### config.mk
export PLATFORM = ihp-sg13g2
export DESIGN_NAME = register_file
export DESIGN_NICKNAME = d
export VERILOG_FILES = /design/src/rtl/register_file.sv
export SDC_FILE = /design/constraint.sdc
export NUM_CORES = 2
export LEC_CHECK = 0
export ABC_AREA = 1
export BUFFER_PORTS_ARGS = -buffer_cell sg13g2_buf_4
export CORE_AREA = 25 25 499 502
export CTS_CLUSTER_SIZE = 6
export DETAILED_ROUTE_END_ITERATION = 6
export DIE_AREA = 0 0 524 527
export GPL_TIMING_DRIVEN = 0
export PLACE_DENSITY_LB_ADDON = 0.08
export SLEW_MARGIN = 20
export SYNTH_ARGS = -nofsm -noshare
export SYNTH_HDL_FRONTEND = slang
export SYNTH_SLANG_ARGS = --single-unit
### constraint.sdc
create_clock -name clk -period 2 [get_ports clk]
set_input_delay 0.2 -clock clk [delete_from_list [all_inputs] [get_ports clk]]
set_output_delay 0.2 -clock clk [all_outputs]
set_load 0.005 [all_outputs]
### src/rtl/register_file.sv
// Register file with a per-register pending scoreboard for an in-order RISC-V core.
// Optional same-cycle write-to-read forwarding is enabled by defining REGFILE_BYPASS_EN.
//
// Ports:
//   clk                 sole clock, all state updates on its rising edge
//   rst                 asynchronous active-low reset
//   wb_en/addr/data     write-back strobe, destination register and value
//   iss_en/addr         issue strobe and destination register to mark as pending
//   rs1_addr, rs2_addr  read addresses
//   rs1_data, rs2_data  read values (combinational)
//   rs1_busy, rs2_busy  high while the addressed register is pending
//   stall               rs1_busy | rs2_busy
module register_file #(
  parameter int DATA_W = 32,
  parameter int NREG   = 32
) (
  input  logic              clk,
  input  logic              rst,
  input  logic              wb_en,
  input  logic [4:0]        wb_addr,
  input  logic [DATA_W-1:0] wb_data,
  input  logic              iss_en,
  input  logic [4:0]        iss_addr,
  input  logic [4:0]        rs1_addr,
  input  logic [4:0]        rs2_addr,
  output logic [DATA_W-1:0] rs1_data,
  output logic [DATA_W-1:0] rs2_data,
  output logic              rs1_busy,
  output logic              rs2_busy,
  output logic              stall
);

  localparam int AW = (NREG > 1) ? $clog2(NREG) : 1;

  logic [DATA_W-1:0] mem [NREG];
  logic [NREG-1:0]   pend;

  // x0 and any address at or beyond NREG behave as the zero register.
  function automatic logic legal(input logic [4:0] a);
    return (a != 5'd0) && ({27'd0, a} < 32'(NREG));
  endfunction

  logic          wb_ok;
  logic          iss_ok;
  logic          rs1_ok;
  logic          rs2_ok;
  logic [AW-1:0] wb_idx;
  logic [AW-1:0] iss_idx;
  logic [AW-1:0] rs1_idx;
  logic [AW-1:0] rs2_idx;

  assign wb_ok   = wb_en && legal(wb_addr);
  assign iss_ok  = iss_en && legal(iss_addr);
  assign rs1_ok  = legal(rs1_addr);
  assign rs2_ok  = legal(rs2_addr);
  assign wb_idx  = wb_addr[AW-1:0];
  assign iss_idx = iss_addr[AW-1:0];
  assign rs1_idx = rs1_addr[AW-1:0];
  assign rs2_idx = rs2_addr[AW-1:0];

  always_ff @(posedge clk or negedge rst) begin
    if (!rst) begin
      for (int i = 0; i < NREG; i++) begin
        mem[i] <= '0;
      end
      pend <= '0;
    end else begin
      if (wb_ok) begin
        mem[wb_idx]  <= wb_data;
        pend[wb_idx] <= 1'b0;
      end
      // Issue after write-back so a same-cycle collision leaves it pending.
      if (iss_ok) begin
        pend[iss_idx] <= 1'b1;
      end
    end
  end

  always_comb begin
    rs1_data = '0;
    rs1_busy = 1'b0;
    if (rs1_ok) begin
      rs1_data = mem[rs1_idx];
      rs1_busy = pend[rs1_idx];
`ifdef REGFILE_BYPASS_EN
      if (wb_ok && (wb_addr == rs1_addr)) begin
        rs1_data = wb_data;
        rs1_busy = 1'b0;
      end
`endif
    end
  end

  always_comb begin
    rs2_data = '0;
    rs2_busy = 1'b0;
    if (rs2_ok) begin
      rs2_data = mem[rs2_idx];
      rs2_busy = pend[rs2_idx];
`ifdef REGFILE_BYPASS_EN
      if (wb_ok && (wb_addr == rs2_addr)) begin
        rs2_data = wb_data;
        rs2_busy = 1'b0;
      end
`endif
    end
  end

  assign stall = rs1_busy | rs2_busy;

endmodule

==> impl_results.html <==
<table>
<tr><th>Metric</th><th>Value</th></tr>
<tr><th colspan="2">Synthesis</th></tr>
<tr><td>Main synth FF type</td><td>dfrbpq_1</td></tr>
<tr><td>Share of the synthesized area in the top cell type</td><td>44.9%</td></tr>
<tr><td>Mean area per synthesized cell</td><td>14.6 um2</td></tr>
<tr><td>Flops &amp; latches, synth</td><td>1,023</td></tr>
<tr><td>Library cell with the highest instance count after synthesis</td><td>nand2_1</td></tr>
<tr><td>Ranking of synthesized cells by instance count</td><td>1,481 x nand2_1, 1,413 x o21ai_1, 1,023 x dfrbpq_1, 1,002 x a21oi_1, 638 x nand3_1</td></tr>
<tr><td>Post-Syn Instances</td><td>7,656</td></tr>
<tr><td>Distinct cell type count after synthesis</td><td>31</td></tr>
<tr><td>Most area-hungry cell type in the Yosys netlist</td><td>dfrbpq_1</td></tr>
<tr><td>Seq/Total Area, Yosys</td><td>44.9%</td></tr>
<tr><td>Nets in the synthesized netlist</td><td>7,712</td></tr>
<tr><td>Combined area of all synthesized cells</td><td>112,000 um2</td></tr>
<tr><td>YS warnings</td><td>1</td></tr>
<tr><td>Leading post-synthesis cells by cell area</td><td>dfrbpq_1 45%, o21ai_1 11%, nand2_1 9.6%, a21oi_1 8.1%, buf_8 5.6%</td></tr>
<tr><th colspan="2">GRT</th></tr>
<tr><td>Pin count of the biggest net entering global routing</td><td>17</td></tr>
<tr><td>Number of global-route vias before repair</td><td>67,300</td></tr>
<tr><td>Initial antenna violation count</td><td>7</td></tr>
<tr><td>Global-route Metal4 utilization</td><td>22.4%</td></tr>
<tr><td>Layer with the highest usage after global routing</td><td>Metal2</td></tr>
<tr><td>Fraction of Metal2 tracks used by global routing</td><td>53.2%</td></tr>
<tr><td>Total overflow reported by the global router</td><td>0</td></tr>
<tr><td>Wire length of the first global-routing pass</td><td>845,000 um</td></tr>
<tr><td>GR Layer Usage Metal3</td><td>44.8%</td></tr>
<tr><td>All-layer global routing usage</td><td>30.9%</td></tr>
<tr><th colspan="2">Die</th></tr>
<tr><td>Chip Width</td><td>524 um</td></tr>
<tr><td>Overall die height</td><td>527 um</td></tr>
<tr><td>DIE AREA</td><td>276,000 um2</td></tr>
<tr><td>Row count</td><td>125</td></tr>
<tr><td>Initial Util</td><td>49.9%</td></tr>
<tr><td>I/O pin count</td><td>123</td></tr>
<tr><td>Core footprint</td><td>224,000 um2</td></tr>
<tr><td>Tapcell Cnt</td><td>0</td></tr>
<tr><th colspan="2">Worst setup path</th></tr>
<tr><td>Sort of element at the start of the critical path</td><td>input port</td></tr>
<tr><td>Endpoint kind of the worst setup timing path</td><td>primary output</td></tr>
<tr><td>Required @ worst endpoint</td><td>1.80 ns</td></tr>
<tr><td>Endpoint arrival time on the critical path</td><td>1.99 ns</td></tr>
<tr><td>Number of cell instances on the worst register-to-register path</td><td>3</td></tr>
<tr><td>Worst Path Max Fanout</td><td>8</td></tr>
<tr><td>Worst Setup Path Type</td><td>in2out</td></tr>
<tr><th colspan="2">Finish</th></tr>
<tr><td>Final standard cell utilization of the core</td><td>60.7%</td></tr>
<tr><td>Layout overhead on the synthesized area</td><td>21.7%</td></tr>
<tr><td>Ratio of cells with drive above 1 in the final layout</td><td>18.4%</td></tr>
<tr><td>Fin cells</td><td>8,882</td></tr>
<tr><td>Final Net Count</td><td>8,915</td></tr>
<tr><td>Filler Cell Count</td><td>11,700</td></tr>
<tr><td>Post-layout instance area</td><td>136,000 um2</td></tr>
<tr><th colspan="2">STA</th></tr>
<tr><td>Clock Skew</td><td>0 ns</td></tr>
<tr><td>RSZ-0062 raised after global routing</td><td>yes</td></tr>
<tr><td>Final critical-path setup slack</td><td>-0.192 ns</td></tr>
<tr><td>Final setup fails</td><td>175</td></tr>
<tr><td>Time the final worst path needs with I/O delays and setup</td><td>2.19 ns</td></tr>
<tr><td>Worst slew margin relative to its limit</td><td>71.5%</td></tr>
<tr><td>Slew of the pin with the lowest slew margin</td><td>0.714 ns</td></tr>
<tr><td>Hold Slack</td><td>0.0657 ns</td></tr>
<tr><td>Period utilisation layout</td><td>110%</td></tr>
<tr><td>Achievable frequency</td><td>456 MHz</td></tr>
<tr><td>Max-fanout violation count</td><td>4</td></tr>
<tr><td>Final hold violation count</td><td>0</td></tr>
<tr><td>Max-slew violation total from the final report</td><td>0</td></tr>
<tr><td>Total Negative Setup Slacks</td><td>-11.86 ns</td></tr>
<tr><th colspan="2">Placed design</th></tr>
<tr><td>RD Place Congestion</td><td>0.749</td></tr>
<tr><td># placed instances</td><td>8,581</td></tr>
<tr><td>Dpl hpwl</td><td>556,000 um</td></tr>
<tr><td>Cell area after placement</td><td>119,000 um2</td></tr>
<tr><td>I/O Buffers</td><td>76</td></tr>
<tr><td>Worst slack after detailed placement</td><td>-1.77 ns</td></tr>
<tr><th colspan="2">Routing</th></tr>
<tr><td>Routed wirelength normalized by instance count</td><td>77.5 um</td></tr>
<tr><td>First drt pass iteration count</td><td>7</td></tr>
<tr><td>Drc violations</td><td>33</td></tr>
<tr><td>Total via count after detailed routing</td><td>80,400</td></tr>
<tr><td>Starting DRC count in detailed routing</td><td>16,700</td></tr>
<tr><td>Number of vias per cell after detailed routing</td><td>9.05</td></tr>
<tr><td>Count of nets left with antenna violations after detail routing</td><td>0</td></tr>
<tr><td>Post-detailed-routing wire length</td><td>688,000 um</td></tr>
<tr><th colspan="2">Pwr</th></tr>
<tr><td>Worst-case vdd ir drop</td><td>42,700 uV</td></tr>
<tr><td>Ratio of total power to cell area</td><td>531 nW/um2</td></tr>
<tr><td>Standby leakage power</td><td>6620 nW</td></tr>
<tr><td>Overall power of the completed layout</td><td>72.2 mW</td></tr>
<tr><th colspan="2">Clocking</th></tr>
<tr><td>H-tree levels</td><td>5</td></tr>
<tr><td>Worst skew pair latency</td><td>0.47 ns</td></tr>
<tr><td>Clock-pin slew on the worst setup and hold paths</td><td>0.02 ns</td></tr>
<tr><td>Number of clock buffers inserted by TritonCTS</td><td>220</td></tr>
<tr><td>Sinks on Clock Net</td><td>1,023</td></tr>
<tr><td>Clock Path Buffers</td><td>4</td></tr>
<tr><td>CTS tree</td><td>built</td></tr>
<tr><td>Root buffer selected by CTS</td><td>buf_16</td></tr>
<tr><th colspan="2">Hold path</th></tr>
<tr><td>Worst min-delay path category</td><td>in2reg</td></tr>
<tr><td>WHS Path Cells</td><td>3</td></tr>
<tr><th colspan="2">Run status</th></tr>
<tr><td>Result of the run</td><td>finished with violations</td></tr>
<tr><td>Violations in the final reports</td><td>DRC, fanout limit, setup timing</td></tr>
<tr><th colspan="2">Flow run</th></tr>
<tr><td>Max Cap Viol</td><td>0</td></tr>
</table>
## repair_timing
item,4_1_cts,5_1_grt
endpoints found under the setup margin,75,61
hold endpoints to repair,111,0
resized for setup,835,209
setup buffers,6,19
pin swaps,45,62
hold buffers,32,0
## cell type report
class	instances	area, um2	share of cell area (%)
diodes	13	70.8	0.0521
plain buffers	744	13200	9.72
clock buffers	232	10500	7.73
inverters	511	2870	2.12
multi-input cells	5378	46700	34.4
flip-flops and latches	1023	50100	36.9
repair buffers	981	12300	9.04
## registers in the layout (all words and copies together) (netlist names)
name	cells
mem	992
pend	31
## cells in the final DEF (no fill, tap or decap)
| master | count |
|---|---|
| buf_2 | 191 |
| buf_4 | 429 |
| nor4_2 | 1 |
| buf_16 | 296 |
| buf_1 | 596 |
| nand3b_1 | 11 |
| inv_1 | 491 |
| inv_8 | 3 |
| nor2b_2 | 14 |
| o21ai_1 | 1413 |
| nand2b_1 | 162 |
| dlygate4sd3_1 | 32 |
| and2_2 | 2 |
| a221oi_1 | 3 |
| dfrbpq_1 | 1023 |
| mux2_1 | 1 |
| nand2_1 | 1415 |
| nand2_2 | 116 |
| inv_4 | 6 |
| a21oi_2 | 12 |
| nor2b_1 | 35 |
| a21oi_1 | 991 |
| nor2_1 | 270 |
| antennanp | 13 |
| nor3_1 | 15 |
| nor3_2 | 15 |
| buf_8 | 413 |
| nand3_1 | 638 |
| and2_1 | 7 |
| a21o_1 | 14 |
| a22oi_1 | 114 |
| nor2_2 | 120 |
| nand4_1 | 9 |
| inv_2 | 11 |
## routing by layer
metal,part of all wire [%],vias up,wire [um]
Metal1,-,28900,-
Metal3,36,10800,250000
Metal4,26,4466,178000
Metal2,29,36300,198000
Metal5,9.0,-,61600
## cells by family after synthesis
logic type,share of synthesized area [%]
DFF,44.9
buffers and inverters,13.6
muxes,0.0163
AOI/OAI and AO/OA,21.0
and+or+nand+nor,20.5
## final timing paths
check | start | to | slack, ns
setup / recovery | rs2_addr[3] | rs2_data[31] | -0.19
hold / removal | wb_data[16] | mem[144]$_DFFE_PN0P_ | 0.07
setup reg to reg | pend[11]$_DFF_PN0_ | pend[11]$_DFF_PN0_ | 1.19
hold reg to reg | mem[194]$_DFFE_PN0P_ | mem[194]$_DFFE_PN0P_ | 0.29
max in group asynchronous | rst | mem[219]$_DFFE_PN0P_ | -0.13
min in group asynchronous | rst | mem[936]$_DFFE_PN0P_ | 0.83
## power by group
| group | switching, mW | internal, mW |
|---|---|---|
| logic | 7.84 | 4.04 |
| clock network | 7.96 | 16.8 |
| registers | 2.46 | 33.1 |
## worst max-delay path, stage by stage
cell     delay [ns]
buf_4          0.15
buf_8          0.14
buf_4          0.18
buf_2          0.23
buf_4          0.23
nand3_1        0.22
nand2_2        0.17
nand2_1        0.09
nand2_1        0.15
buf_4          0.14
Note: power is estimated with default switching activity, not from simulation.
